This design was run with a modified .lib file in place of the original IHP SG13G2 PDK's. Gate delays, capacitances and power were changed (see the excerpt below), so these are not the results of the original IHP SG13G2. The PDK's .lef, .gds and wire RC files are unchanged.

==> config.mk <==
export PLATFORM = ihp-sg13g2
export DESIGN_NAME = stream_mux_rr_flat
export DESIGN_NICKNAME = d
export VERILOG_FILES = /design/src/rtl/stream_mux_rr_if.sv /design/src/rtl/stream_mux_rr.sv /design/src/flat_wrapper.sv
export SDC_FILE = /design/constraint.sdc
export NUM_CORES = 1
export LEC_CHECK = 0
export BUFFER_PORTS_ARGS = -buffer_cell sg13g2_buf_2
export CAP_MARGIN = 25
export CORE_MARGIN = 17
export CORE_UTILIZATION = 41
export DETAILED_ROUTE_END_ITERATION = 16
export LIB_FILES = /design/modified/sg13g2_stdcell_typ_1p20V_25C.lib
export PLACE_DENSITY = 0.82
export SLEW_MARGIN = 10
export SYNTH_ARGS = -nofsm -noshare
export SYNTH_HDL_FRONTEND = slang
export SYNTH_SLANG_ARGS = --single-unit
==> constraint.sdc <==
create_clock -name clk -period 1.2 [get_ports clk]
set_input_delay 0.06 -clock clk [delete_from_list [all_inputs] [get_ports clk]]
set_output_delay 0.06 -clock clk [all_outputs]
set_load 0.03 [all_outputs]
==> src/rtl/stream_mux_rr_if.sv <==
// Handshake bundle for the N-to-1 stream multiplexer: per-channel inputs,
// selection controls and the single registered output stream.
interface stream_mux_rr_if #(
    parameter int WIDTH    = 16,
    parameter int CHANNELS = 4
) ();
    localparam int SW = $clog2(CHANNELS);

    logic [CHANNELS*WIDTH-1:0] in_data;
    logic [CHANNELS-1:0]       in_valid;
    logic [CHANNELS-1:0]       in_ready;
    logic                      mode;
    logic [SW-1:0]             sel;
    logic [WIDTH-1:0]          out_data;
    logic                      out_valid;
    logic                      out_ready;
    logic [SW-1:0]             out_chan;

    // master: the environment driving channels and consuming the output
    modport master (
        output in_data, in_valid, mode, sel, out_ready,
        input  in_ready, out_data, out_valid, out_chan
    );

    // slave: the multiplexer itself
    modport slave (
        input  in_data, in_valid, mode, sel, out_ready,
        output in_ready, out_data, out_valid, out_chan
    );
endinterface

==> src/rtl/stream_mux_rr.sv <==
// N-to-1 stream multiplexer with round-robin or fixed channel selection and a
// single registered output stage that sustains one word per cycle.
module stream_mux_rr #(
    parameter int WIDTH    = 16,
    parameter int CHANNELS = 4
) (
    input  logic            clk,
    input  logic            rst,
    stream_mux_rr_if.slave  bus
);
    localparam int SW = $clog2(CHANNELS);
    localparam logic [SW:0] CH_W   = (SW+1)'(CHANNELS);
    localparam logic [SW-1:0] LAST = SW'(CHANNELS - 1);

    logic [SW-1:0] rr_ptr;
    logic [SW-1:0] grant_idx;
    logic          grant_vld;
    logic          load_en;
    logic          accept;

    assign load_en = !bus.out_valid || bus.out_ready;
    assign accept  = grant_vld && load_en;

    always_comb begin
        logic [SW:0] cand;
        grant_vld = 1'b0;
        grant_idx = '0;
        cand      = '0;
        if (bus.mode) begin
            // an out-of-range sel can only occur when CHANNELS is not a power of two
            if ({1'b0, bus.sel} < CH_W && bus.in_valid[bus.sel]) begin
                grant_vld = 1'b1;
                grant_idx = bus.sel;
            end
        end else begin
            for (int k = 0; k < CHANNELS; k++) begin
                cand = {1'b0, rr_ptr} + (SW+1)'(k);
                if (cand >= CH_W) cand = cand - CH_W;
                if (!grant_vld && bus.in_valid[cand[SW-1:0]]) begin
                    grant_vld = 1'b1;
                    grant_idx = cand[SW-1:0];
                end
            end
        end
    end

    always_comb begin
        bus.in_ready = '0;
        if (accept && !rst) bus.in_ready[grant_idx] = 1'b1;
    end

    always_ff @(posedge clk or posedge rst) begin
        if (rst) begin
            bus.out_valid <= 1'b0;
            bus.out_data  <= '0;
            bus.out_chan  <= '0;
            rr_ptr        <= '0;
        end else begin
            if (accept) begin
                bus.out_valid <= 1'b1;
                bus.out_data  <= bus.in_data[int'(grant_idx)*WIDTH +: WIDTH];
                bus.out_chan  <= grant_idx;
                if (!bus.mode)
                    rr_ptr <= (grant_idx == LAST) ? '0 : grant_idx + SW'(1);
            end else if (bus.out_ready) begin
                bus.out_valid <= 1'b0;
            end
        end
    end
endmodule

==> src/flat_wrapper.sv <==
// flat-port wrapper written by rule: the top's interface ports become plain ports
module stream_mux_rr_flat 
#(
    parameter int WIDTH    = 16,
    parameter int CHANNELS = 4
)
  (clk, rst, bus_in_data, bus_in_valid, bus_mode, bus_sel, bus_out_ready, bus_in_ready, bus_out_data, bus_out_valid, bus_out_chan);
  stream_mux_rr_if #(.WIDTH(WIDTH), .CHANNELS(CHANNELS)) bus_i ();
  input  logic clk;
  input  logic rst;
  input wire logic [$bits(bus_i.in_data)-1:0] bus_in_data;
  input wire logic [$bits(bus_i.in_valid)-1:0] bus_in_valid;
  input wire logic [$bits(bus_i.mode)-1:0] bus_mode;
  input wire logic [$bits(bus_i.sel)-1:0] bus_sel;
  input wire logic [$bits(bus_i.out_ready)-1:0] bus_out_ready;
  output wire logic [$bits(bus_i.in_ready)-1:0] bus_in_ready;
  output wire logic [$bits(bus_i.out_data)-1:0] bus_out_data;
  output wire logic [$bits(bus_i.out_valid)-1:0] bus_out_valid;
  output wire logic [$bits(bus_i.out_chan)-1:0] bus_out_chan;
  assign bus_i.in_data = bus_in_data;
  assign bus_i.in_valid = bus_in_valid;
  assign bus_i.mode = bus_mode;
  assign bus_i.sel = bus_sel;
  assign bus_i.out_ready = bus_out_ready;
  assign bus_in_ready = bus_i.in_ready;
  assign bus_out_data = bus_i.out_data;
  assign bus_out_valid = bus_i.out_valid;
  assign bus_out_chan = bus_i.out_chan;
  stream_mux_rr #(.WIDTH(WIDTH), .CHANNELS(CHANNELS)) u_core (.clk(clk), .rst(rst), .bus(bus_i));
endmodule
==> ihp-sg13g2_excerpts/config.mk <==
# Excerpt of ihp-sg13g2/config.mk
# A value set with ?= is a default, which the design's own settings replace.
export DONT_USE_CELLS += \
sg13g2_lgcp_1 \
sg13g2_sighold \
sg13g2_slgcp_1 \
sg13g2_dfrbp_2
export IO_PLACER_V ?= Metal2
export IO_PLACER_H ?= Metal3
export CORE_MARGIN ?= 17.5
export PLACE_DENSITY ?= 0.65
export MIN_ROUTING_LAYER    ?= Metal2
export MAX_ROUTING_LAYER    ?= Metal5
==> ihp-sg13g2_excerpts/tech.lef <==
# Excerpt of ihp-sg13g2/lef/sg13g2_tech.lef
LAYER Metal1
  TYPE ROUTING ;
  DIRECTION HORIZONTAL ;
  PITCH 0.42 ;
  WIDTH 0.16 ;
END Metal1
LAYER Metal2
  TYPE ROUTING ;
  DIRECTION VERTICAL ;
  PITCH 0.48 ;
  WIDTH 0.20 ;
END Metal2
LAYER Metal3
  TYPE ROUTING ;
  DIRECTION HORIZONTAL ;
  PITCH 0.42 ;
  WIDTH 0.20 ;
END Metal3
LAYER Metal4
  TYPE ROUTING ;
  DIRECTION VERTICAL ;
  PITCH 0.48 ;
  WIDTH 0.20 ;
END Metal4
LAYER Metal5
  TYPE ROUTING ;
  DIRECTION HORIZONTAL ;
  PITCH 0.42 ;
  WIDTH 0.20 ;
END Metal5
# Excerpt of ihp-sg13g2/lef/sg13g2_stdcell.lef
SITE CoreSite
  CLASS CORE ;
  SIZE 0.48 BY 3.78 ;
END CoreSite
==> ihp-sg13g2_excerpts/setRC.tcl <==
# Excerpt of ihp-sg13g2/setRC.tcl
# Resistance in kohm and capacitance in pF, per um of wire. Final timing uses extracted values instead.
set_layer_rc -layer Metal2 -resistance 2.53519E-03 -capacitance 1.69121E-04
set_layer_rc -layer Metal3 -resistance 1.54329E-03 -capacitance 1.82832E-04
set_layer_rc -layer Metal4 -resistance 6.31424E-04 -capacitance 1.66454E-04
set_layer_rc -layer Metal5 -resistance 6.84051E-04 -capacitance 8.57431E-05
set_wire_rc -signal -resistance 2.07259E-03 -capacitance 1.73072E-04
set_wire_rc -clock -resistance 2.48603E-03 -capacitance 1.44812E-04
==> ihp-sg13g2_excerpts/modified/cells.lib <==
/* modified .lib: these are not the original PDK's values */
/* An excerpt, not the whole library; the values are the modified ones that the flow read. It holds,
   for a selection of cell families, the type with the most total area after synthesis of the first
   run. It also covers part of the worst setup path after synthesis of the first run. Some of that
   path's arcs have their delay table, with only the index points near the path's slews and loads.
   Where several tables fit an arc's edges, the slowest sets its delay; tables that set no delay on
   this path are left out. The other tables are samples, cut to their first index points. Everything
   else is left out. */
/* /design/modified/sg13g2_stdcell_typ_1p20V_25C.lib (modified) */
library (sg13g2_stdcell_typ_1p20V_25C) {
  delay_model : table_lookup;
  capacitive_load_unit (1,pf);
  leakage_power_unit : "1pW";
  time_unit : "1ns";
  voltage_unit : "1V";
  nom_voltage : 1.2;
  power_lut_template (POWER_7x7ds1) {
    variable_1 : input_transition_time;
    variable_2 : total_output_net_capacitance;
  }
  lu_table_template (TIMING_DELAY_7x7ds1) {
    variable_1 : input_net_transition;
    variable_2 : total_output_net_capacitance;
  }
  power_lut_template (passive_POWER_7x1ds1) {
    variable_1 : input_transition_time;
  }
  cell (sg13g2_a21oi_1) {
    area : 9.072;
    cell_leakage_power : 99.595;
    pin (Y) {
      direction : "output";
      function : "!((A1*A2)+B1)";
    }
    pin (A1) {
      direction : "input";
      capacitance : 0.0039181;
      rise_capacitance : 0.0038817;
      fall_capacitance : 0.0039545;
    }
    pin (A2) {
      direction : "input";
      capacitance : 0.00396434;
      rise_capacitance : 0.00402457;
      fall_capacitance : 0.00390411;
    }
    pin (B1) {
      direction : "input";
      capacitance : 0.00374178;
      rise_capacitance : 0.00383344;
      fall_capacitance : 0.00365013;
    }
  }
  cell (sg13g2_a221oi_1) {
    area : 14.5152;
    pin (Y) {
      direction : "output";
      function : "!((A1*A2)+(B1*B2)+C1)";
      timing () {
        related_pin : "B1";
        timing_sense : negative_unate;
        timing_type : combinational;
        when : "(A1 * !A2 * B2 * !C1)";
        cell_rise (TIMING_DELAY_7x7ds1) {
          index_1 ("0.0186, 0.0966");
          index_2 ("0.001, 0.0234");
          values ( \
            "0.127884, 0.396951", \
            "0.163621, 0.436773" \
          );
        }
      }
    }
    pin (A1) {
      direction : "input";
      capacitance : 0.00385652;
      rise_capacitance : 0.00382362;
      fall_capacitance : 0.0038894;
    }
    pin (A2) {
      direction : "input";
      capacitance : 0.00390321;
      rise_capacitance : 0.00396599;
      fall_capacitance : 0.00384045;
    }
    pin (B1) {
      direction : "input";
      capacitance : 0.00380189;
      rise_capacitance : 0.00379107;
      fall_capacitance : 0.00381271;
    }
    pin (B2) {
      direction : "input";
      capacitance : 0.00392677;
      rise_capacitance : 0.00401082;
      fall_capacitance : 0.00384272;
    }
    pin (C1) {
      direction : "input";
      capacitance : 0.00371267;
      rise_capacitance : 0.00381338;
      fall_capacitance : 0.00361196;
    }
  }
  cell (sg13g2_and3_1) {
    area : 12.7008;
    cell_leakage_power : 237.592;
    pin (X) {
      direction : "output";
      function : "(A*B*C)";
      timing () {
        related_pin : "A";
        timing_sense : positive_unate;
        timing_type : combinational;
        cell_rise (TIMING_DELAY_7x7ds1) {
          index_1 ("0.0186, 0.0966, 0.174");
          index_2 ("0.001, 0.0234, 0.039");
          values ( \
            "0.102486, 0.188679, 0.238797", \
            "0.138738, 0.225513, 0.275959", \
            "0.165128, 0.253652, 0.304123" \
          );
        }
      }
    }
    pin (A) {
      direction : "input";
      capacitance : 0.00240893;
      rise_capacitance : 0.00240217;
      fall_capacitance : 0.00241569;
    }
    pin (B) {
      direction : "input";
      capacitance : 0.00238869;
      rise_capacitance : 0.0024287;
      fall_capacitance : 0.00234868;
    }
    pin (C) {
      direction : "input";
      capacitance : 0.00239636;
      rise_capacitance : 0.00244778;
      fall_capacitance : 0.00234493;
    }
  }
  cell (sg13g2_buf_16) {
    area : 45.36;
    cell_leakage_power : 2299.75;
    pin (X) {
      direction : "output";
      function : "A";
      timing () {
        related_pin : "A";
        timing_sense : positive_unate;
        timing_type : combinational;
        cell_fall (TIMING_DELAY_7x7ds1) {
          index_1 ("0.0186, 0.0966");
          index_2 ("0.001, 0.3744");
          values ( \
            "0.0669103, 0.137334", \
            "0.106166, 0.177961" \
          );
        }
      }
      internal_power () {
        related_pin : "A";
        rise_power (POWER_7x7ds1) {
          index_1 ("0.0186, 0.0966, 0.174");
          index_2 ("0.001, 0.3744, 0.624");
          values ( \
            "0.0703176, 0.0782518, 0.0787807", \
            "0.0692119, 0.0747189, 0.0765466", \
            "0.0703382, 0.073512, 0.0740591" \
          );
        }
      }
    }
    pin (A) {
      direction : "input";
      capacitance : 0.0211419;
      rise_capacitance : 0.0214964;
      fall_capacitance : 0.0207874;
    }
  }
  cell (sg13g2_buf_4) {
    area : 14.5152;
    pin (X) {
      direction : "output";
      function : "A";
      timing () {
        related_pin : "A";
        timing_sense : positive_unate;
        timing_type : combinational;
        cell_fall (TIMING_DELAY_7x7ds1) {
          index_1 ("0.0186, 0.0966, 0.174");
          index_2 ("0.001, 0.0936, 0.156");
          values ( \
            "0.0661913, 0.134245, 0.171783", \
            "0.105836, 0.174958, 0.212663", \
            "0.131997, 0.20333, 0.241001" \
          );
        }
      }
    }
    pin (A) {
      direction : "input";
      capacitance : 0.00459067;
      rise_capacitance : 0.00478541;
      fall_capacitance : 0.00439594;
    }
  }
  cell (sg13g2_dfrbpq_1) {
    area : 48.9888;
    cell_leakage_power : 459.464;
    pin (Q) {
      direction : "output";
      function : "IQ";
      timing () {
        related_pin : "CLK";
        timing_sense : non_unate;
        timing_type : rising_edge;
        cell_rise (TIMING_DELAY_7x7ds1) {
          index_1 ("0.0186, 0.0966, 0.174");
          index_2 ("0.001, 0.0234, 0.039");
          values ( \
            "0.153186, 0.217125, 0.259575", \
            "0.190005, 0.254508, 0.297071", \
            "0.215161, 0.279545, 0.322098" \
          );
        }
      }
    }
    pin (CLK) {
      direction : "input";
      capacitance : 0.00337901;
      rise_capacitance : 0.00362261;
      fall_capacitance : 0.00309481;
      internal_power () {
        rise_power (passive_POWER_7x1ds1) {
          index_1 ("0.0186, 0.0966, 0.174");
          values ( \
            "0.0079537, 0.00767556, 0.00769457" \
          );
        }
      }
    }
    pin (D) {
      direction : "input";
      capacitance : 0.00173194;
      rise_capacitance : 0.00171963;
      fall_capacitance : 0.00174426;
    }
    pin (RESET_B) {
      direction : "input";
      capacitance : 0.00620573;
      rise_capacitance : 0.00621784;
      fall_capacitance : 0.00619562;
    }
    ff (IQ,IQN) {
      clear : "RESET_B'";
      clocked_on : "CLK";
      next_state : "D";
    }
  }
  cell (sg13g2_inv_1) {
    area : 5.4432;
    cell_leakage_power : 48.5125;
    pin (Y) {
      direction : "output";
      function : "!(A)";
      timing () {
        related_pin : "A";
        timing_sense : negative_unate;
        timing_type : combinational;
        cell_rise (TIMING_DELAY_7x7ds1) {
          index_1 ("0.0186, 0.0966");
          index_2 ("0.001, 0.0234, 0.039");
          values ( \
            "0.0257059, 0.106121, 0.160171", \
            "0.0497917, 0.159224, 0.215427" \
          );
        }
      }
    }
    pin (A) {
      direction : "input";
      capacitance : 0.00332624;
      rise_capacitance : 0.00338627;
      fall_capacitance : 0.00326622;
    }
  }
  cell (sg13g2_mux2_1) {
    area : 18.144;
    pin (X) {
      direction : "output";
      function : "(!S*A0)+(S*A1)";
      timing () {
        related_pin : "S";
        timing_sense : negative_unate;
        timing_type : combinational;
        when : "(A0 * !A1)";
        cell_fall (TIMING_DELAY_7x7ds1) {
          index_1 ("0.0186, 0.0966");
          index_2 ("0.001, 0.0234");
          values ( \
            "0.137221, 0.202637", \
            "0.170272, 0.235617" \
          );
        }
      }
    }
    pin (A0) {
      direction : "input";
      capacitance : 0.00278055;
      rise_capacitance : 0.00282301;
      fall_capacitance : 0.00273808;
    }
    pin (A1) {
      direction : "input";
      capacitance : 0.00288461;
      rise_capacitance : 0.0029269;
      fall_capacitance : 0.00284232;
    }
    pin (S) {
      direction : "input";
      capacitance : 0.00505031;
      rise_capacitance : 0.00509659;
      fall_capacitance : 0.00500403;
    }
  }
  cell (sg13g2_mux4_1) {
    area : 38.1024;
    cell_leakage_power : 664.914;
    pin (X) {
      direction : "output";
      function : "(A0*(!S0*!S1))+(A1*(S0*!S1))+(A2*(!S0*S1))+(A3*(S0*S1))";
      internal_power () {
        related_pin : "S1";
        rise_power (POWER_7x7ds1) {
          index_1 ("0.0186, 0.0966");
          index_2 ("0.001, 0.0234, 0.039");
          values ( \
            "0.00684155, 0.00711682, 0.00715886", \
            "0.00711148, 0.00744489, 0.00746678" \
          );
        }
      }
    }
    pin (A0) {
      direction : "input";
      capacitance : 0.0027824;
      rise_capacitance : 0.00282588;
      fall_capacitance : 0.00273892;
    }
    pin (A1) {
      direction : "input";
      capacitance : 0.00275974;
      rise_capacitance : 0.00280055;
      fall_capacitance : 0.00271894;
    }
    pin (A2) {
      direction : "input";
      capacitance : 0.00278105;
      rise_capacitance : 0.0028228;
      fall_capacitance : 0.0027393;
    }
    pin (A3) {
      direction : "input";
      capacitance : 0.00284281;
      rise_capacitance : 0.00288339;
      fall_capacitance : 0.00280222;
    }
    pin (S0) {
      direction : "input";
      capacitance : 0.00824878;
      rise_capacitance : 0.00983066;
      fall_capacitance : 0.0066669;
    }
    pin (S1) {
      direction : "input";
      capacitance : 0.00501805;
      rise_capacitance : 0.0050733;
      fall_capacitance : 0.0049628;
    }
  }
  cell (sg13g2_nand2_1) {
    area : 7.2576;
    cell_leakage_power : 78.8082;
    pin (Y) {
      direction : "output";
      function : "!(A*B)";
      timing () {
        related_pin : "A";
        timing_sense : negative_unate;
        timing_type : combinational;
        cell_rise (TIMING_DELAY_7x7ds1) {
          index_1 ("0.0186, 0.0966, 0.174");
          index_2 ("0.001, 0.0234");
          values ( \
            "0.0304421, 0.116393", \
            "0.0585655, 0.173547", \
            "0.0726003, 0.218833" \
          );
        }
      }
    }
    pin (A) {
      direction : "input";
      capacitance : 0.00346312;
      rise_capacitance : 0.00351317;
      fall_capacitance : 0.00341306;
    }
    pin (B) {
      direction : "input";
      capacitance : 0.00357374;
      rise_capacitance : 0.00371524;
      fall_capacitance : 0.00343224;
    }
  }
  cell (sg13g2_nor2_1) {
    area : 7.2576;
    cell_leakage_power : 67.9973;
    pin (Y) {
      direction : "output";
      function : "!(A+B)";
    }
    pin (A) {
      direction : "input";
      capacitance : 0.00301027;
      rise_capacitance : 0.00298206;
      fall_capacitance : 0.00303849;
    }
    pin (B) {
      direction : "input";
      capacitance : 0.00288987;
      rise_capacitance : 0.00296284;
      fall_capacitance : 0.00281689;
    }
  }
  cell (sg13g2_nor4_1) {
    area : 10.8864;
    pin (Y) {
      direction : "output";
      function : "!(A+B+C+D)";
      timing () {
        related_pin : "D";
        timing_sense : negative_unate;
        timing_type : combinational;
        cell_rise (TIMING_DELAY_7x7ds1) {
          index_1 ("0.0186, 0.0966");
          index_2 ("0.0234, 0.039");
          values ( \
            "0.320243, 0.492646", \
            "0.34419, 0.5174" \
          );
        }
      }
    }
    pin (A) {
      direction : "input";
      capacitance : 0.00295688;
      rise_capacitance : 0.00292288;
      fall_capacitance : 0.00299088;
    }
    pin (B) {
      direction : "input";
      capacitance : 0.00297297;
      rise_capacitance : 0.00296393;
      fall_capacitance : 0.002982;
    }
    pin (C) {
      direction : "input";
      capacitance : 0.00294261;
      rise_capacitance : 0.00295631;
      fall_capacitance : 0.0029289;
    }
    pin (D) {
      direction : "input";
      capacitance : 0.00280426;
      rise_capacitance : 0.00289522;
      fall_capacitance : 0.00271332;
    }
  }
  cell (sg13g2_o21ai_1) {
    area : 9.072;
    cell_leakage_power : 101.312;
    pin (Y) {
      direction : "output";
      function : "!((A1+A2)*B1)";
      timing () {
        related_pin : "A1";
        timing_sense : negative_unate;
        timing_type : combinational;
        cell_rise (TIMING_DELAY_7x7ds1) {
          index_1 ("0.0186, 0.0966, 0.174");
          index_2 ("0.001, 0.0234, 0.039");
          values ( \
            "0.100262, 0.33544, 0.496476", \
            "0.143022, 0.384048, 0.545508", \
            "0.170826, 0.425647, 0.587699" \
          );
        }
      }
    }
    pin (A1) {
      direction : "input";
      capacitance : 0.00374242;
      rise_capacitance : 0.00384524;
      fall_capacitance : 0.0036396;
    }
    pin (A2) {
      direction : "input";
      capacitance : 0.00370807;
      rise_capacitance : 0.00391557;
      fall_capacitance : 0.00350056;
    }
    pin (B1) {
      direction : "input";
      capacitance : 0.00356269;
      rise_capacitance : 0.00366258;
      fall_capacitance : 0.0034628;
    }
  }
  cell (sg13g2_xor2_1) {
    area : 14.5152;
    cell_leakage_power : 171.88;
    pin (X) {
      direction : "output";
      function : "(A^B)";
      timing () {
        related_pin : "A";
        timing_sense : non_unate;
        timing_type : combinational;
        cell_rise (TIMING_DELAY_7x7ds1) {
          index_1 ("0.0186, 0.0966, 0.174");
          index_2 ("0.001, 0.0234");
          values ( \
            "0.0575517, 0.186854", \
            "0.0855928, 0.219292", \
            "0.102753, 0.246597" \
          );
        }
      }
    }
    pin (A) {
      direction : "input";
      capacitance : 0.0064347;
      rise_capacitance : 0.00651129;
      fall_capacitance : 0.00635811;
    }
    pin (B) {
      direction : "input";
      capacitance : 0.00575188;
      rise_capacitance : 0.00584278;
      fall_capacitance : 0.00566098;
    }
  }
}
The following results are with the modified .lib, not the original.
Word level (Yosys, flattened, before mapping) --
Index checks and enable logic that the tools add are counted.
Operators by class: mux-type cells 39, eq/ne operators 1, add/sub/neg operators 8, bitwise gates (word level) 1, magnitude comparators 11, reduce and logical (&&, ||, !) cells 14, shifts and indexed selects 1
Operators with widths (number):
- $shiftx A64 B7 Y16 | 1
- $mux W2 | 15
- $lt A2 B3 Y1 const B | 6
- $mux W1 | 17
- $bmux W1 S2 | 5
- $ge A3 B3 Y1 const B | 3
- $sub A2 B1 Y2 const B | 4
- $add A2 B2 Y3 const B | 2
- $logic_and A1 B1 Y1 | 6
- $logic_not A1 Y1 | 5
- $mux W4 | 1
- $add A2 B1 Y3 const B | 1
- $ge A2 B3 Y1 const B | 1
- $add A2 B1 Y2 const B | 1
- $demux W1 S2 | 1
- $eq A2 B2 Y1 const B | 1
- $ge A2 B1 Y1 const B | 1
- $reduce_and A2 Y1 | 1
- $reduce_bool A2 Y1 | 1
- $logic_or A1 B1 Y1 | 1
- $not A1 Y1 | 1
Storage, ports and cells: flip-flop bits (word level) 21, output and inout bits 23, word-level logic and storage cells 79, input port bits 74

Longest topological paths before layout --
Gate-level depths: netlist of the first run.
word-level depth 24, gate-level depth with buffers 7, depth with buffers taken out 6

Worst setup path after synthesis of the first run --
OpenSTA, ideal clock, no wires.
kind flip-flop to output port, from register u_core.rr_ptr[1], to output port bus_in_ready[1], arrival 1.306 ns, stages on the path, launching flop included 7, data required time 1.140 ns, path buffers 2, setup slack -0.166 ns, path through dfrbpq_1 -> mux2_1 -> a221oi_1 -> a22oi_1 -> buf_4 -> buf_16 -> nor4_1
Between the ends: cells in the longest elaborated chain, start to end 24, elaborated cells on any way between the ends 54, classes of those cells 7 x add/sub; 6 x order compare; 32 x mux; 9 x reduce/logical
Ends and longest elaborated chain:
- start, declared | line stream_mux_rr.sv:15 | logic [SW-1:0] rr_ptr;
- start signal, assigned | line stream_mux_rr.sv:64 | rr_ptr <= (grant_idx == LAST) ? '0 : grant_idx + SW'(1);
- $ge A2 B3 Y1 / $sub A2 B1 Y2 (equally long branches) | line stream_mux_rr.sv:38 | if (cand >= CH_W) cand = cand - CH_W;
- $mux W2 | line stream_mux_rr.sv:38
- $mux W2 | line stream_mux_rr.sv:29 | if (bus.mode) begin
- $bmux W1 S2 | line stream_mux_rr.sv:39 | if (!grant_vld && bus.in_valid[cand[SW-1:0]]) begin
- $mux W1 (not written as such) | line stream_mux_rr.sv:39
- $mux W1 | line stream_mux_rr.sv:39
- $mux W1 | line stream_mux_rr.sv:29
- $logic_not A1 Y1 | line stream_mux_rr.sv:39
- (+8 left out)
- $logic_and A1 B1 Y1 | line stream_mux_rr.sv:39
- $mux W2 | line stream_mux_rr.sv:39
- $mux W2 | line stream_mux_rr.sv:29
- $lt A2 B3 Y1 (not written as such) / $ge A2 B1 Y1 (equally long branches) | line stream_mux_rr.sv:49 | if (accept && !rst) bus.in_ready[grant_idx] = 1'b1;
- $logic_and A1 B1 Y1 (not written as such) | line stream_mux_rr.sv:49
- $mux W1 (not written as such) | line stream_mux_rr.sv:49
- $demux W1 S2 | line stream_mux_rr.sv:49
- $mux W4 (*) | line stream_mux_rr.sv:49
- end, declared | line flat_wrapper.sv:16 | output wire logic [$bits(bus_i.in_ready)-1:0] bus_in_ready;
Mark *: on every way between the ends. The rest lies on a longest branch, timed or not. The select of a mux whose other input is x is not followed.

Final worst setup path of the first run --
from register u_core.rr_ptr[1], to register, netlist name u_core.bus.out_data[10]
Between the ends: cells in the longest elaborated chain, start to end 20, elaborated cells on any way between the ends 48, classes of those cells 7 x add/sub; 4 x order compare; 1 x shift; 29 x mux; 7 x reduce/logical
Ends and longest elaborated chain (line):
- $ge A2 B3 Y1 / $sub A2 B1 Y2 (equally long branches) | stream_mux_rr.sv:38
- $mux W2 | stream_mux_rr.sv:38
- $mux W2 | stream_mux_rr.sv:29
- $bmux W1 S2 | stream_mux_rr.sv:39
- $mux W1 (not written as such) | stream_mux_rr.sv:39
- $mux W1 | stream_mux_rr.sv:39
- $mux W1 | stream_mux_rr.sv:29
- $logic_not A1 Y1 | stream_mux_rr.sv:39
- (+4 left out)
- $logic_and A1 B1 Y1 | stream_mux_rr.sv:39
- $mux W1 | stream_mux_rr.sv:39
- $mux W1 | stream_mux_rr.sv:29
- $logic_not A1 Y1 | stream_mux_rr.sv:39
- $logic_and A1 B1 Y1 | stream_mux_rr.sv:39
- $mux W2 / $mux W1 (equally long branches) | stream_mux_rr.sv:39
- $mux W2 / $mux W1 (equally long branches) | stream_mux_rr.sv:29
- $shiftx A64 B7 Y16 / $logic_and A1 B1 Y1 (equally long branches) | stream_mux_rr.sv:61, stream_mux_rr.sv:22
Several ways; a longest one is shown, not always the timed one. The select of a mux whose other input is x is not followed. A chain may end at the register's enable or synchronous reset.

The excerpt's cells in the synthesized netlist of the first run --
Cells by type:
- dfrbpq_1 | number 21, area of all instances 1028.8 sq um
- mux4_1 | number 16, area of all instances 609.6 sq um
- mux2_1 | number 20, area of all instances 362.9 sq um
- buf_16 | number 2, area of all instances 90.7 sq um
- o21ai_1 | number 9, area of all instances 81.6 sq um
- buf_4 | number 5, area of all instances 72.6 sq um
- nand2_1 | number 7, area of all instances 50.8 sq um
- a21oi_1 | number 3, area of all instances 27.2 sq um
- and3_1 | number 2, area of all instances 25.4 sq um
- inv_1 | number 4, area of all instances 21.8 sq um
- nor2_1 | number 3, area of all instances 21.8 sq um
- nor4_1 | number 2, area of all instances 21.8 sq um
- a221oi_1 | number 1, area of all instances 14.5 sq um
- xor2_1 | number 1, area of all instances 14.5 sq um
- types not in the excerpt (9) | number 10, area of all instances 107.0 sq um
- total | number 106, area of all instances 2551.0 sq um

Worst setup path after synthesis of the first run, arc by arc --
OpenSTA, ideal clock, no wires.
Start of the path: kind flip-flop to output port, launch clock arrival 0.0000 ns
Arc by arc:
- dfrbpq_1 | pins CLK to Q, edge in and out rise to rise, slew at the input 0.0000 ns, fanout 5, output load 0.0173 pF, arc delay 0.1908 ns
- mux2_1 | pins S to X, edge in and out rise to fall, slew at the input 0.0782 ns, fanout 1, output load 0.0038 pF, arc delay 0.1707 ns
- a221oi_1 | pins B1 to Y, edge in and out fall to rise, slew at the input 0.0367 ns, fanout 1, output load 0.0040 pF, arc delay 0.1724 ns
- a22oi_1 | pins B2 to Y, edge in and out rise to fall, slew at the input 0.1607 ns, fanout 1, output load 0.0044 pF, arc delay 0.1222 ns
- buf_4 | pins A to X, edge in and out fall to fall, slew at the input 0.1061 ns, fanout 5, output load 0.0616 pF, arc delay 0.1544 ns
- buf_16 | pins A to X, edge in and out fall to fall, slew at the input 0.0659 ns, fanout 10, output load 0.0453 pF, arc delay 0.0992 ns
- nor4_1 | pins D to Y, edge in and out fall to rise, slew at the input 0.0275 ns, fanout 1, output load 0.0300 pF, arc delay 0.3960 ns
End of the path: arrival 1.3057 ns, data required time 1.1400 ns, setup slack -0.1657 ns

The following results are with the modified .lib, not the original.
==> results.py, run 1 <==
metrics = {
    "place": {
        "dp_hpwl_um": 5480,
        "globalplace.congestion": 0.589,
        "pre_cts_ws_ns": -0.201,
        "portBuffers": 96,
        "placed_area_mm2": 0.00366,
        "dp_cells": 223,
    },
    "power_and_ir_drop": {
        "internal_power_uw": 1590,
        "pwr-share-comb_pct": 45.6,
        "p_switching_uw": 763,
        "sequentialPowerShare_pct": 40.0,
        "cellLeakagePower_uw": 0.223,
        "switching_share_pct": 32.4,
        "powerDensity_mw_per_mm2": 596,
        "clkPwrFrac_pct": 14.4,
        "ir_drop_v": 0.00827,
        "power_uw": 2360,
    },
    "yosys": {
        "syn-cell-area_mm2": 0.00255,
        "yosys-top-cells-count": "21 x dfrbpq_1, 20 x mux2_1, 16 x mux4_1, 9 x o21ai_1, 7 x nand2_1",
        "synth_top_area_share_pct": 40.3,
        "synth_cell_types": 23,
        "yosys.area_share.simple_pct": 7.75,
        "ys_seq_area_share_pct": 40.3,
        "synth_xor_xnor_area_share_pct": 0.569,
        "synth_cells": 106,
        "muxShareOfSynthArea_pct": 38.1,
        "synth_comb_area_leader": "multiplexers",
        "synth_most_common_cell": "dfrbpq_1",
        "yosysWarnings": 1,
        "ys.flop_type": "dfrbpq_1",
        "syn_avg_cell_area_um2": 24.1,
        "synth.largest_area_cell": "dfrbpq_1",
        "synth_compound_area_share_pct": 5.26,
        "yosys-top-cells-area": "dfrbpq_1 40%, mux4_1 24%, mux2_1 14%, buf_16 3.6%, o21ai_1 3.2%",
        "ys_seq_elements": 21,
        "synthesis.nets": 180,
    },
    "setup_path": {
        "critPathLaunchType": "flip-flop",
        "slowest_delay_ns": 0.19,
        "crit_required_ns": 1.30,
        "r2r_cells": 10,
        "critPathMaxFanout": 8,
        "cp.arrival_ns": 1.69,
        "crit_path_end_kind": "flip-flop",
        "cp_cell_sequence": "and2_2, o21ai_1, a21oi_1, o21ai_1, buf_2, buf_1, buf_8, buf_8, mux4_1, mux2_1",
        "crit_type": "reg2reg",
        "cp_slowest_cell": "dfrbpq_2",
    },
    "sta": {
        "setup_viol": 24,
        "fin_ws_ns": -0.391,
        "max_freq_mhz": 629,
        "min_period_ns": 1.59,
        "hold_viol": 0,
        "tightest_slew_ns": 0.276,
        "fin_crit_sh_pct": 133,
        "slew_violations": 0,
        "rsz0062_at_grt": "true",
        "fin_skew_ns": 0.00578,
        "drv_fanout": 0,
        "maxSlewHeadroom_pct": 89.0,
    },
    "die": {
        "io_pins": 97,
        "coreArea_mm2": 0.00591,
        "initial_core_util_pct": 43.1,
        "nWellTaps": 0,
        "rows": 20,
        "die_w_um": 113,
        "die-area_mm2": 0.0127,
        "die_h_um": 113,
    },
    "layout": {
        "design_area_mm2": 0.00396,
        "drive_gt1_share_pct": 53.7,
        "stdcell_count": 242,
        "area_growth_pct": 55.1,
        "nNetsFinal": 315,
        "antenna_cells": 0,
    },
    "clock_tree": {
        "postCtsHoldBufs": 0,
        "tritoncts": "built",
        "clock-sinks": 21,
        "clk_latency_ns": 0.22,
        "clkTransAtPathRegs_ns": 0.05,
        "ctsHtreeMaxLevel": 2,
        "cts_buffers": 5,
        "cts_root_buf": "buf_4",
        "clockBufferDepth": 2,
    },
    "min_path": {
        "hold_depth": 3,
        "hp-class": "in2reg",
    },
    "routing": {
        "dr.pass1.iters": 4,
        "num_vias": 1339,
        "via_per_inst": 5.53,
        "drc": 0,
        "wl_per_cell_um": 29.1,
        "drt_iter0_markers": 83,
        "routed_wl_um": 7030,
        "ant_nets": 0,
    },
    "status": {
        "violations": "negative setup slack",
        "outcome": "complete, but fails checks",
    },
    "job": {
        "maxCapViolCount": 0,
    },
    "global_routing": {
        "grt_start_max_net_pins": 9,
        "antenna_found_initial": 0,
        "first_global_vias": 1413,
        "overflow": 0,
        "grt_pass1_wl_um": 9680,
        "grt_use_total_pct": 7.17,
    },
}
## routing by layer
| metal | up-vias | track usage, % | wire length (µm) | share of wire (%) |
|---|---|---|---|---|
| Metal2 | 601 | 18.9 | 4110 | 58 |
| Metal4 | 0 | 0.114 | 158 | 2.2 |
| Metal1 | 712 | - | - | - |
| Metal3 | 26 | 10.7 | 2760 | 39 |
| Metal5 | - | 0 | 0 | 0 |
## power by group through the flow
stage / clock [µW] / sequential, µW / combinational (µW)
floorplan: 0 / 1110 / 459
global placement: 0 / 946 / 970
detailed placement: 0 / 949 / 983
CTS: 339 / 942 / 1040
global route: 378 / 961 / 1140
finish: 339 / 942 / 1080
## area by class of cell
type,instances,area [µm²]
clock buffers,5,72.6
clock inverters,3,16.3
fillers,282,1960
inverters,6,50.8
multi-input cells,72,1330
flip-flops and latches,21,1030
repair buffers,135,1460
## per-stage QoR
| step | util [%] | setup TNS, ns | hold slack [ns] |
|---|---|---|---|
| floorplan | - | -1.92 | 0.170 |
| global placement | 61.8 | -2.87 | 0.306 |
| detailed placement | 61.8 | -3.75 | 0.309 |
| CTS | 65.7 | -7.24 | 0.139 |
| global route | 66.9 | -10.38 | 0.152 |
| finish | 66.9 | -7.32 | 0.140 |
## critical path: cells and delay by family (launching register included)
| kind | cells | cell delay [ns] |
|---|---|---|
| muxes | 2 | 0.26 |
| AOI/OAI and AO/OA | 3 | 0.48 |
| buffers and inverters | 4 | 0.44 |
| and+or+nand+nor | 1 | 0.10 |
| DFF | 1 | 0.19 |
## placed cells by master, fill, tap and decap left out, types with 3 or more instances in the layout
cell type	n
buf_2	99
dfrbpq_1	20
a21oi_1	3
nand2_1	7
buf_1	18
inv_1	7
nor2_1	3
mux2_1	20
mux4_1	16
o21ai_1	9
buf_8	15
buf_4	7
## cell families (layout without fill, tap and decap cells)
family	count (synthesis)	after routing
compound gates	14	14
xor+xnor	1	1
buf+inv	13	149
flops	21	21
mux	36	36
simple gates	21	21
## registers in the layout (all words and copies together) (netlist names)
signal and flops:
u_core.bus.out_data 16, u_core.bus.out_chan 2, u_core.rr_ptr 2, u_core.bus.out_valid 1
## worst paths after layout
kind	startpoint	endpoint	slack (ns)
max	u_core.rr_ptr[1]	u_core.bus.out_data[10]	-0.39
min	bus_out_ready	u_core.bus.out_valid	0.14
max in group asynchronous	rst	u_core.bus.out_data[3]	0.66
max reg2reg	u_core.rr_ptr[1]	u_core.bus.out_data[10]	-0.39
min reg2reg	u_core.bus.out_data[1]	u_core.bus.out_data[1]	0.32
min in group asynchronous	rst	u_core.bus.out_chan[1]	0.33
## timing repair
action	4_1_cts	5_1_grt
endpoints found under the setup margin	23	24
setup buffers	8	5
gates resized for setup	9	12
pin swaps	6	6
Power figures use the tool's default switching activity.
==> run 2, diff against run 1 <==
Settings changed: CORE_ASPECT_RATIO from default to 0.9.
The following results are with the modified .lib, not the original.
==> run 2 against run 1 <==
The run still ends with negative setup slack unresolved. Die area about the same. Wire length is 3.1% higher. Sequential cell count did not move. Critical path depth is 1 lower. Utilization rose by 0.72 points. Via count grew 5.5%. Hold slack improved by 0.0040 ns. Critical path type is now reg2out. Critical endpoint is now bus_in_ready[3]. Largest cell class unchanged. Largest power group unchanged.
==> results.py, run 2 (synthesized netlist as in run 1, its figures left out) <==
metrics = {
    "status": {
        "outcome": "complete, but fails checks",
        "violations": "negative setup slack",
    },
    "global_routing": {
        "grt_use_total_pct": 7.90,
        "overflow": 0,
        "first_global_vias": 1512,
        "grt_start_max_net_pins": 9,
        "antenna_found_initial": 0,
        "grt_pass1_wl_um": 11100,
    },
    "place": {
        "globalplace.congestion": 0.611,
        "dp_cells": 225,
        "dp_hpwl_um": 5860,
        "portBuffers": 96,
    },
    "min_path": {
        "holdPathEnd": "u_core.bus.out_valid",
        "hold_depth": 3,
        "hp-class": "in2reg",
        "hp-start": "bus_out_ready",
    },
    "die": {
        "die_w_um": 117,
        "nWellTaps": 0,
        "die-area_mm2": 0.0127,
        "io_pins": 97,
        "coreArea_mm2": 0.00593,
        "initial_core_util_pct": 43.0,
        "die_h_um": 109,
        "rows": 19,
    },
    "setup_path": {
        "crit_path_end_kind": "output port",
        "crit_start": "u_core.rr_ptr[1]",
        "r2r-end": "u_core.bus.out_data[11]",
        "r2r-start": "u_core.rr_ptr[1]",
        "crit_required_ns": 1.14,
        "r2r_cells": 10,
        "cp.arrival_ns": 1.62,
        "reg2reg_slack_ns": -0.48,
        "crit_type": "reg2out",
        "critPathMaxFanout": 7,
        "critPathLaunchType": "flip-flop",
    },
    "clock_tree": {
        "clock-sinks": 21,
        "clkTransAtPathRegs_ns": 0.05,
        "ctsHtreeMaxLevel": 2,
        "tritoncts": "built",
        "cts_buffers": 5,
        "clockBufferDepth": 2,
        "cts_root_buf": "buf_4",
        "clk_latency_ns": 0.21,
    },
    "sta": {
        "drv_fanout": 0,
        "fin_ws_ns": -0.483,
        "tightest_slew_ns": 0.281,
        "slew_violations": 0,
        "maxSlewHeadroom_pct": 88.8,
        "max_freq_mhz": 594,
        "rsz0062_at_grt": "true",
        "hold_viol": 0,
        "fin_crit_sh_pct": 140,
        "min_period_ns": 1.68,
        "fin_skew_ns": 0.00492,
        "setup_viol": 24,
    },
    "routing": {
        "metal4_length_um": 204,
        "dr.pass1.iters": 4,
        "drt-metal2-wl_um": 4370,
        "wl_metal3_um": 2670,
        "drt_iter0_markers": 88,
        "num_vias": 1413,
        "drc": 0,
        "wl_per_cell_um": 29.7,
        "via_per_inst": 5.79,
        "ant_nets": 0,
        "routed.top_layer": "Metal4",
        "routed_wl_um": 7250,
    },
    "layout": {
        "top_regs": "u_core.bus.out_data (16), u_core.bus.out_chan (2), u_core.rr_ptr (2)",
        "area_growth_pct": 57.2,
        "regMostFlops": "u_core.bus.out_data",
        "final_cell_mix": "100 x buf_2, 21 x buf_1, 20 x mux2_1, 20 x dfrbpq_1, 16 x mux4_1",
        "final_common_cell": "buf_2",
        "stdcell_count": 244,
        "nNetsFinal": 317,
        "largest_reg_flops": 16,
        "antenna_cells": 0,
        "drive_gt1_share_pct": 52.9,
    },
    "power_and_ir_drop": {
        "cellLeakagePower_uw": 0.226,
        "ir_drop_v": 0.00375,
        "power_uw": 2390,
        "powerDensity_mw_per_mm2": 597,
    },
    "job": {
        "maxCapViolCount": 0,
    },
}
-- run 2: per-stage QoR --
stage	hold slack [ns]	area (µm²)	util, %	TNS, ns	setup slack, ns
after global placement	0.306	3660	61.7	-3.12	-0.164
after global routing	0.149	4010	67.6	-11.72	-0.573
after CTS	0.140	3950	66.6	-5.68	-0.349
after detailed placement	0.308	3660	61.7	-3.80	-0.218
after floorplan	0.170	2570	-	-1.92	-0.110
final	0.144	4010	67.6	-9.54	-0.483
-- run 2: routing by layer --
layer | up-vias | global-route usage, %
Metal1 | 714 | -
Metal3 | 52 | 10.5
Metal5 | - | 0
Metal2 | 647 | 22.7
Metal4 | 0 | 0
-- run 2: how the worst max path moves through the flow --
stage	to	slack [ns]	depth (start not counted)
after global placement	u_core.bus.out_data[5]	-0.16	8
final	bus_in_ready[3]	-0.48	9
after floorplan	u_core.bus.out_data[14]	-0.11	7
after CTS	bus_in_ready[3]	-0.35	9
after global routing	bus_in_ready[3]	-0.57	9
after detailed placement	u_core.bus.out_data[11]	-0.22	7
-- run 2: area by class of cell --
| type | instances | area (µm²) |
|---|---|---|
| Fill cell | 267 | 1920 |
| Timing Repair Buffer | 137 | 1510 |
| Multi-Input combinational cell | 72 | 1330 |
| Sequential cell | 21 | 1030 |
| Clock buffer | 5 | 72.6 |
| Inverter | 6 | 50.8 |
| Clock inverter | 3 | 16.3 |
-- run 2: power by group --
part,total (µW),switching (µW),internal (µW)
clock,334,182,152
combinational,1120,518,600
sequential,941,76.9,864
-- run 2: critical path: stages, from the launching register on --
cell and delay, ns:
dfrbpq_2 0.19, buf_1 0.08, buf_2 0.09, mux2_1 0.15
a221oi_1 0.19, a22oi_1 0.20, buf_8 0.15, buf_16 0.09
nor4_2 0.12, buf_2 0.16
-- run 2: what timing repair did --
action | in CTS | in global routing
setup endpoints to repair | 24 | 24
setup buffers | 7 | 4
gates resized for setup | 12 | 4
hold buffers | 0 | 0
pin swaps | 2 | 6
